[config.mk]
export PLATFORM = ihp-sg13g2
export DESIGN_NAME = slt_share_arbiter
export DESIGN_NICKNAME = d
export VERILOG_FILES = /design/src/rtl/slt_share_arbiter.sv
export SDC_FILE = /design/constraint.sdc
export NUM_CORES = 1
export LEC_CHECK = 0
export CORE_ASPECT_RATIO = 1.75
export CORE_MARGIN = 18
export CORE_UTILIZATION = 57
export CTS_CLUSTER_SIZE = 6
export DETAILED_ROUTE_END_ITERATION = 7
export DONT_BUFFER_PORTS = 1
export PLACE_DENSITY = 0.72
export RECOVER_POWER = 50
export SYNTH_ARGS = -nofsm -noshare
export SYNTH_HDL_FRONTEND = slang
export SYNTH_SLANG_ARGS = --single-unit
[constraint.sdc]
create_clock -name clk -period 2.1 [get_ports clk]
set_input_delay 0.21 -clock clk [delete_from_list [all_inputs] [get_ports clk]]
set_output_delay 0.21 -clock clk [all_outputs]
set_load 0.03 [all_outputs]
[src/rtl/slt_share_arbiter.sv]
// Round-robin sharing of one set-less-than compare between ALU (port 0) and branch unit (port 1).
// Define SLT_STATS_EN to add saturating grant/contention counters (stat_cnt0, stat_cnt1, stat_contend).
module slt_share_arbiter #(
  parameter int width = 32,
  parameter int CNT_W = 16
) (
  input  logic             clk,
  input  logic             reset_n,
  input  logic             req0_valid,
  output logic             req0_ready,
  input  logic [width-1:0] req0_A,
  input  logic [width-1:0] req0_B,
  input  logic             req0_uns,
  input  logic             req1_valid,
  output logic             req1_ready,
  input  logic [width-1:0] req1_A,
  input  logic [width-1:0] req1_B,
  input  logic             req1_uns,
  output logic             resp0_valid,
  input  logic             resp0_ready,
  output logic             resp1_valid,
  input  logic             resp1_ready,
  output logic [width-1:0] resp_Out,
  output logic             busy
`ifdef SLT_STATS_EN
  ,
  output logic [CNT_W-1:0] stat_cnt0,
  output logic [CNT_W-1:0] stat_cnt1,
  output logic [CNT_W-1:0] stat_contend
`endif
);

  localparam logic [1:0] ST_IDLE = 2'd0;
  localparam logic [1:0] ST_CMP  = 2'd1;
  localparam logic [1:0] ST_RESP = 2'd2;

  if (width < 2) begin : g_width_chk
    $error("width must be at least 2");
  end
  if (CNT_W < 1) begin : g_cnt_w_chk
    $error("CNT_W must be at least 1");
  end

  logic [1:0]       state_q, state_d;
  logic             ptr_q, ptr_d;
  logic             owner_q, owner_d;
  logic [width-1:0] a_q, a_d;
  logic [width-1:0] b_q, b_d;
  logic             uns_q, uns_d;
  logic [width-1:0] resp_q, resp_d;
  logic             v0_q, v0_d;
  logic             v1_q, v1_d;
  logic             grant0_s, grant1_s;
  logic             accept_s;
  logic             lt_s;

  // Signed less-than uses sign of the difference corrected by overflow; unsigned uses the borrow.
  function automatic logic slt_f(input logic [width-1:0] a, input logic [width-1:0] b,
                                 input logic uns);
    logic [width:0] diff;
    logic           ovf;
    diff = {1'b0, a} - {1'b0, b};
    ovf  = (a[width-1] ^ b[width-1]) & (diff[width-1] ^ a[width-1]);
    if (uns) begin
      return diff[width];
    end else begin
      return diff[width-1] ^ ovf;
    end
  endfunction

  // Arbiter: a lone requester wins; on a tie the pointer picks.
  always_comb begin
    grant0_s = 1'b0;
    grant1_s = 1'b0;
    if (req0_valid && req1_valid) begin
      grant0_s = ~ptr_q;
      grant1_s = ptr_q;
    end else begin
      grant0_s = req0_valid;
      grant1_s = req1_valid;
    end
  end

  assign accept_s   = (state_q == ST_IDLE) && (grant0_s || grant1_s);
  assign req0_ready = reset_n && (state_q == ST_IDLE) && grant0_s;
  assign req1_ready = reset_n && (state_q == ST_IDLE) && grant1_s;
  assign lt_s       = slt_f(a_q, b_q, uns_q);

  // Next-state and datapath register updates.
  always_comb begin
    state_d = state_q;
    ptr_d   = ptr_q;
    owner_d = owner_q;
    a_d     = a_q;
    b_d     = b_q;
    uns_d   = uns_q;
    resp_d  = resp_q;
    v0_d    = v0_q;
    v1_d    = v1_q;
    case (state_q)
      ST_IDLE: begin
        if (accept_s) begin
          owner_d = grant1_s;
          a_d     = grant1_s ? req1_A : req0_A;
          b_d     = grant1_s ? req1_B : req0_B;
          uns_d   = grant1_s ? req1_uns : req0_uns;
          ptr_d   = ~grant1_s;
          state_d = ST_CMP;
        end else begin
          state_d = ST_IDLE;
        end
      end
      ST_CMP: begin
        resp_d  = {{(width-1){1'b0}}, lt_s};
        v0_d    = ~owner_q;
        v1_d    = owner_q;
        state_d = ST_RESP;
      end
      ST_RESP: begin
        if (owner_q ? resp1_ready : resp0_ready) begin
          resp_d  = {width{1'b0}};
          v0_d    = 1'b0;
          v1_d    = 1'b0;
          state_d = ST_IDLE;
        end else begin
          state_d = ST_RESP;
        end
      end
      default: begin
        resp_d  = {width{1'b0}};
        v0_d    = 1'b0;
        v1_d    = 1'b0;
        state_d = ST_IDLE;
      end
    endcase
  end

  // State and operand/result registers.
  always_ff @(posedge clk or negedge reset_n) begin
    if (!reset_n) begin
      state_q <= ST_IDLE;
      ptr_q   <= 1'b0;
      owner_q <= 1'b0;
      a_q     <= {width{1'b0}};
      b_q     <= {width{1'b0}};
      uns_q   <= 1'b0;
      resp_q  <= {width{1'b0}};
      v0_q    <= 1'b0;
      v1_q    <= 1'b0;
    end else begin
      state_q <= state_d;
      ptr_q   <= ptr_d;
      owner_q <= owner_d;
      a_q     <= a_d;
      b_q     <= b_d;
      uns_q   <= uns_d;
      resp_q  <= resp_d;
      v0_q    <= v0_d;
      v1_q    <= v1_d;
    end
  end

  assign resp_Out    = resp_q;
  assign resp0_valid = v0_q;
  assign resp1_valid = v1_q;
  assign busy        = (state_q != ST_IDLE);

`ifdef SLT_STATS_EN
  localparam logic [CNT_W-1:0] CNT_MAX = {CNT_W{1'b1}};
  localparam logic [CNT_W-1:0] CNT_ONE = {{(CNT_W-1){1'b0}}, 1'b1};

  logic [CNT_W-1:0] cnt0_q, cnt1_q, cont_q;

  // Saturating counters: accepts per port and contended grants.
  always_ff @(posedge clk or negedge reset_n) begin
    if (!reset_n) begin
      cnt0_q <= {CNT_W{1'b0}};
      cnt1_q <= {CNT_W{1'b0}};
      cont_q <= {CNT_W{1'b0}};
    end else begin
      if (accept_s && grant0_s && (cnt0_q != CNT_MAX)) begin
        cnt0_q <= cnt0_q + CNT_ONE;
      end
      if (accept_s && grant1_s && (cnt1_q != CNT_MAX)) begin
        cnt1_q <= cnt1_q + CNT_ONE;
      end
      if (accept_s && req0_valid && req1_valid && (cont_q != CNT_MAX)) begin
        cont_q <= cont_q + CNT_ONE;
      end
    end
  end

  assign stat_cnt0    = cnt0_q;
  assign stat_cnt1    = cnt1_q;
  assign stat_contend = cont_q;
`endif

endmodule

Yosys cells after proc, flatten, opt, wreduce, memory -nomap -nowiden
Cells that the tools add are included.
- output and inout bits: 37
- input bits: 136
- bits in registers: 103
- bitwise gates (word level): 8
- reduce and logical (&&, ||, !) cells: 10
- equality and inequality tests: 3
- add/subtract/negate cells: 1
- multiplexer cells: 15
- operators with widths (cell ; number):
    32-bit 2-to-1 mux ; 3
    32-bit one-hot mux with 3 select lines ; 1
    32-bit by 32-bit subtractor with 33-bit output ; 1
    1-bit 2-to-1 mux ; 7
    1-bit one-hot mux with 3 select lines ; 2
    2-bit one-hot mux with 3 select lines ; 1
    1-bit logical AND ; 5
    1-bit inverter ; 4
    2-bit AND reduction ; 2
    1-bit XOR ; 3
    2-bit by 1-bit equality test with 1-bit output (second input constant) ; 1
    2-bit equality test (second input constant) ; 1
    2-bit logical NOT ; 1
    2-bit 2-to-1 mux ; 1
    2-bit != test (second input constant) ; 1
    2-bit nonzero test ; 1
    1-bit AND ; 1
    1-bit logical OR ; 1

Logic depth before layout (Yosys ltp)
Gate-level depths: netlist of run 1.
- depth after elaboration: 6
- mapped depth: 10
- depth with buffers taken out: 9

Worst setup path before layout of run 1
OpenSTA, ideal clock, no wires.
- path type: reg-to-reg
- from: reg b_q[11]
- to: reg resp_q[0] (netlist: resp_Out[0])
- stages on the path, launching flop included: 10
- setup time: 0.125 ns
- clock period less this slack: 1.443 ns
- slack: 0.657 ns
- required time: 1.975 ns
- data arrival time: 1.318 ns
- path buffers: 0
- cell sequence: dfrbpq_1 xor2_1 nor4_2 nand4_1 nor3_2 a221oi_1 nor4_2 nor2_1 a221oi_1 o21ai_1
- longest elaborated chain between the ends: 6
- RTL lines (element ; RTL line ; RTL):
    start: declaration ; 48 ; logic [width-1:0] b_q, b_d;
    start signal: assignment ; 145 ; b_q <= {width{1'b0}};
    32-bit by 32-bit subtractor with 33-bit output * ; 62 ; diff = {1'b0, a} - {1'b0, b};
    1-bit XOR ; 63 ; ovf = (a[width-1] ^ b[width-1]) & (diff[width-1] ^ a[width-1]);
    1-bit AND ; 63 ;
    1-bit XOR ; 67 ; return diff[width-1] ^ ovf;
    1-bit 2-to-1 mux * ; 64 ; if (uns) begin
    32-bit one-hot mux with 3 select lines * ; 100 ; case (state_q)
    end signal: assignment ; 147 ; resp_q <= {width{1'b0}};
    end signal: assignment ; 157 ; resp_q <= resp_d;
    end: declaration ; 50 ; logic [width-1:0] resp_q, resp_d;
Every way passes the cells marked *; elsewhere a longest branch is shown, timed or not.
A chain may end at the register's enable or synchronous reset.

Worst setup path after layout of run 1
Ends and elaborated chain as after synthesis.

==> results of run 1 <==
## power by group
part | switching [uW] | total [uW] | internal [uW]
Combinational | 1190 | 2070 | 881
Sequential | 388 | 3170 | 2780
Clock | 464 | 1610 | 1150
## synth_stat cells
master / instances / share of area, %
nand3_1: 5 / 0.60
or4_1: 1 / 0.19
buf_2: 2 / 0.24
a21oi_1: 13 / 1.6
and2_1: 4 / 0.48
nor2b_1: 11 / 1.3
nand3b_1: 1 / 0.17
nand2b_2: 1 / 0.19
nor4_2: 2 / 0.58
nor4_1: 7 / 1.0
nor3_1: 5 / 0.60
xnor2_1: 4 / 0.77
nor2_1: 22 / 2.1
nand2b_1: 33 / 4.0
nor3_2: 2 / 0.43
xor2_1: 7 / 1.3
a21o_1: 1 / 0.17
or3_1: 1 / 0.17
o21ai_1: 88 / 11
nand2_1: 18 / 1.7
tielo: 1 / 0.096
a221oi_1: 16 / 3.1
mux2_1: 1 / 0.24
nand4_1: 3 / 0.43
buf_1: 53 / 5.1
dfrbpq_1: 72 / 47
a22oi_1: 70 / 10
inv_1: 73 / 5.3
and4_1: 4 / 0.77
## cell type report
cell class                      instances  area, sq um
Multi-Input combinational cell        320         3220
Fill cell                             678         4590
Timing Repair Buffer                   30          314
Clock buffer                           17          749
Clock inverter                          8         43.5
Sequential cell                        72         3530
Tie cell                               31          225
Inverter                               73          397
## how the worst max path moves through the flow
stage,end,slack (ns),start
floorplan,resp_Out[0],0.66,b_q[11]
global placement,resp_Out[0],0.42,b_q[11]
detailed placement,resp_Out[0],0.37,b_q[11]
CTS,req1_ready,0.29,state_q[0]
global route,req1_ready,0.20,state_q[1]
finish,resp_Out[0],0.33,b_q[11]
## flip-flops by register name, indices dropped and copies added (netlist names)
| register | count |
|---|---|
| b_q | 32 |
| uns_q | 1 |
| a_q | 32 |
| resp1_valid | 1 |
| resp0_valid | 1 |
| owner_q | 1 |
| ptr_q | 1 |
| state_q | 2 |
| resp_Out | 1 |
## cells by family (layout without fill, tap and decap cells)
logic type	after synthesis	in the layout	share of synthesized area (%)
buffers and inverters	128	128	10.6
and+or+nand+nor	120	120	14.8
DFF	72	72	46.7
AOI/OAI and AO/OA	188	188	25.4
muxes	1	1	0.240
other	1	31	0.0962
xor gates and xnor gates	11	11	2.12
## through the flow
| step | cell area (sq um) | total power [uW] | util [%] |
|---|---|---|---|
| final | 8470 | 6860 | 64.8 |
| after global routing | 8470 | 7270 | 64.8 |
| after CTS | 8470 | 6880 | 64.8 |
| after detailed placement | 7680 | 5240 | 58.8 |
| after global placement | 7680 | 5160 | 58.8 |
| after floorplan | 7770 | 4680 | - |
## routing by layer
metal	track usage, %	wire length, um	share of wire, %	vias up
Metal4	0.140	739	4.4	2
Metal2	29.4	9830	58	1690
Metal1	-	-	-	1885
Metal3	12.9	6270	37	120
Metal5	0	5	0.030	-
==> results.yml, run 1 <==
outcome:
  status: "complete, but fails checks"
  violations: "fanout limit"
sta:
  finalCriticalPeriod_ns: 1.77
  worst_slack_ns: 0.332
  setup_viol: 0
  slew_headroom_pct: 85.2
  fanout_violations: 1
  clock.fmax_ghz: 0.566
  slew_viol_final: 0
  fin_crit_sh_pct: 84.2
  hold_ws_ns: 0.0131
  clock_skew_ns: 0.00901
  hold_viol: 0
  worstMarginPinSlew_ns: 0.371
  finalSetupTns_ns: 0
  rsz0062_at_grt: "false"
synth:
  ys_ff_latch: 72
  syn_inst: 521
  synth.yosys.seq_area_share_pct: 46.7
  postSynthAreaPerCell_sq_um: 14.5
  netlist_area_sq_um: 7550
  synthesis.yosys.warnings: 1
  synth_cell_type_count: 29
place:
  io_buffers: 0
  place_hpwl_um: 13700
  globalplace.congestion: 0.609
  dp_slack_ns: 0.374
  dp.cells: 526
setup_path:
  r2r_setup_slack_ns: 0.33
  crit_family: "simple AND/OR/NAND/NOR gates"
  crit_path_start_kind: "flop"
  slowest_stage: "nand4_1"
  cp.arrival_ns: 1.94
  cp_max_fo: 6
  r2r-end: "resp_Out[0]"
  cp.required_ns: 2.27
  critPathKind: "reg -> reg"
  slowest_delay_ns: 0.28
  cp_cell_sequence: "xor2_1, nor4_2, nand4_1, nor3_2, a221oi_1, nor4_2, nor2_1, a221oi_1, o21ai_1"
  crit_path_end_kind: "flop"
  worst-path-stages: 9
  r2r-start: "b_q[11]"
  cp_num_buf_inv: 0
  r2r_cells: 9
clock_network:
  cts_setup_buffers: 0
  htreeDepth: 4
  cts_tree: "done"
  numCtsBuffers: 17
  numClockSinks: 72
  clk_latency_ns: 0.30
  clock-root-buffer: "buf_8"
  clkTransAtPathRegs_ns: 0.03
  postCtsResizedCells: 0
  clk_path_buf_depth: 2
  hold_buffers: 0
hold_path:
  hold_class: "in -> async"
floorplanning:
  die_h_um: 188
  row_count: 40
  core_area_sq_um: 13100
  design.die.area_sq_um: 23200
  num_tap_cells: 0
  io_pins: 173
  initial_utilization_pct: 57.8
  dieWidth_um: 123
grt:
  grt_pass1_vias: 3669
  antenna_found_initial: 0
  grt_max_degree: 75
  grt_pass1_wl_um: 25700
  grt.total_usage_pct: 10.1
  grt-ovfl-total: 0
pwr:
  p_leak_uw: 0.335
  p_per_area_nw_per_um2: 810
  vdd_drop_max_mv: 13.8
cells_and_area:
  nets: 681
  num_antenna_cells: 0
  final_cells: 551
  final_common_cell: "o21ai_1"
  drive_above_1_share_pct: 5.81
  layout_common_cells: "o21ai_1 (88), inv_1 (81), dfrbpq_1 (72)"
  syn_to_final_growth_pct: 12.2
detailed_routing:
  post_drt_wl_per_cell_um: 30.6
  routed_wl_um: 16800
  drt-initial-drc-count: 357
  via_per_inst: 6.71
  drt_pre_antenna_iters: 4
  vias: 3697
  drcViolationCount: 0
  ant_nets: 0
flow_run:
  cap_violations: 0
No activity file was read; power rests on OpenSTA's default activity.
==> run 2: changes to the inputs <==
==> constraint.sdc (replaced) <==
create_clock -name clk -period 1.7 [get_ports clk]
set_input_delay 0.17 -clock clk [delete_from_list [all_inputs] [get_ports clk]]
set_output_delay 0.17 -clock clk [all_outputs]
set_load 0.03 [all_outputs]
==> run 2 against run 1 <==
Effect of this change: critical path depth stayed put; cell area is 3.9% higher; non-clock buffer count is 21 higher; clock skew hardly changed; clock power is 24% higher; register-to-register slack worse by 0.27 ns; the run ends with hold timing, fanout limit unresolved; die area stayed put; flip-flop and latch count stayed put; critical path type unchanged; combinational power is 30% higher; routed wire length is 2.2% higher; global-route usage hardly changed.
==> results.yml, run 2 (synthesis gave the netlist of run 1 again) <==
clock_network:
  clkTransAtPathRegs_ns: 0.03
  clock-root-buffer: "buf_8"
  htreeDepth: 4
  cts_tree: "done"
  clk_latency_ns: 0.30
  postCtsResizedCells: 0
  clk_path_buf_depth: 2
  numCtsBuffers: 17
  numClockSinks: 72
setup_path:
  cp_num_buf_inv: 0
  r2r_setup_slack_ns: 0.06
  cp_cell_sequence: "xor2_1, nor4_2, nand4_1, nor3_2, a221oi_1, nor4_2, nor2_1, a221oi_1, o21ai_1"
  cp.required_ns: 1.87
  r2r-start: "b_q[13]"
  cp_max_fo: 5
  crit_path_end_kind: "flop"
  crit_path_start_kind: "flop"
  cp.arrival_ns: 1.82
  r2r_cells: 9
  r2r-end: "resp_Out[0]"
  slowest_delay_ns: 0.25
  crit_family: "simple AND/OR/NAND/NOR gates"
  slowest_stage: "nand4_1"
  critPathKind: "reg -> reg"
cells_and_area:
  layout_common_cells: "o21ai_1 (88), inv_1 (81), dfrbpq_1 (72)"
  drive_above_1_share_pct: 5.77
  syn_to_final_growth_pct: 16.6
  final_common_cell: "o21ai_1"
  fillers: 634
  top_regs: "a_q x32, b_q x32, state_q x2"
  nets: 702
  num_antenna_cells: 0
sta:
  clock.fmax_ghz: 0.609
  hold_viol: 33
  fin_crit_sh_pct: 96.6
  slew_headroom_pct: 89.9
  fanout_violations: 1
  finalCriticalPeriod_ns: 1.64
  clock_skew_ns: 0.00925
  finalSetupTns_ns: 0
  rsz0062_at_grt: "true"
  setup_viol: 0
  worst_slack_ns: 0.0585
  hold_ws_ns: -0.0152
  worstMarginPinSlew_ns: 0.254
  slew_viol_final: 0
hold_path:
  hold_class: "in -> async"
floorplanning:
  design.die.area_sq_um: 23200
  row_count: 40
  core_area_sq_um: 13100
  num_tap_cells: 0
  die_h_um: 188
  initial_utilization_pct: 57.8
  io_pins: 173
  dieWidth_um: 123
pwr:
  vdd_drop_max_mv: 9.96
  p_per_area_nw_per_um2: 977
  power.total_uw: 8600
  p_leak_uw: 0.327
grt:
  grt_pass1_vias: 3654
  grt-ovfl-total: 0
  grt.total_usage_pct: 10.1
  antenna_found_initial: 0
  grt_pass1_wl_um: 25800
  grt_max_degree: 75
place:
  io_buffers: 0
  dp_slack_ns: 0.0883
  place_hpwl_um: 13700
  globalplace.congestion: 0.623
detailed_routing:
  drt-initial-drc-count: 206
  drt_pre_antenna_iters: 4
  vias: 3764
  routed_wl_um: 17200
  ant_nets: 0
  post_drt_wl_per_cell_um: 30.1
  via_per_inst: 6.58
  drcViolationCount: 0
outcome:
  status: "complete, but fails checks"
  violations: "hold timing, fanout limit"
flow_run:
  cap_violations: 0
==> run 2: metal layers <==
layer   track usage (%)  wire length, um
Metal2             29.6            10100
Metal3             12.9             6390
Metal4            0.120              695
Metal5                0                0
==> run 2: area by class of cell <==
cell class | instances | area, sq um | area share [%]
Multi-Input combinational cell | 320 | 3220 | 36.5
Tie cell | 31 | 225 | 2.56
Clock buffer | 17 | 749 | 8.51
Timing Repair Buffer | 51 | 648 | 7.36
Clock inverter | 8 | 43.5 | 0.495
Inverter | 73 | 397 | 4.51
Sequential cell | 72 | 3530 | 40.1
==> run 2: how the worst max path moves through the flow <==
stage,start,endpoint,depth (start not counted)
after floorplan,b_q[11],resp_Out[0],9
final,b_q[13],resp_Out[0],9
after global routing,b_q[13],resp_Out[0],10
after detailed placement,a_q[11],resp_Out[0],9
after global placement,b_q[14],resp_Out[0],9
after CTS,b_q[12],resp_Out[0],9
==> run 2: timing repair <==
item                                    in CTS  in global routing
hold endpoints to repair                     9                  5
hold buffers                                10                  5
setup buffers                                0                  1
endpoints found under the setup margin       0                  1
==> run 2: through the flow <==
stage                     utilization, %  instance area, sq um  cells
after floorplan                        -                  7770    551
after global placement              59.4                  7760    531
after detailed placement            59.4                  7760    531
after CTS                           66.7                  8720    566
after global routing                67.4                  8810    572
final                               67.4                  8810    572
==> run 2: report_power, final <==
| group | switching (uW) | total [uW] | internal (uW) |
|---|---|---|---|
| combinational | 1540 | 2700 | 1160 |
| sequential | 464 | 3900 | 3440 |
| clock | 579 | 2000 | 1420 |
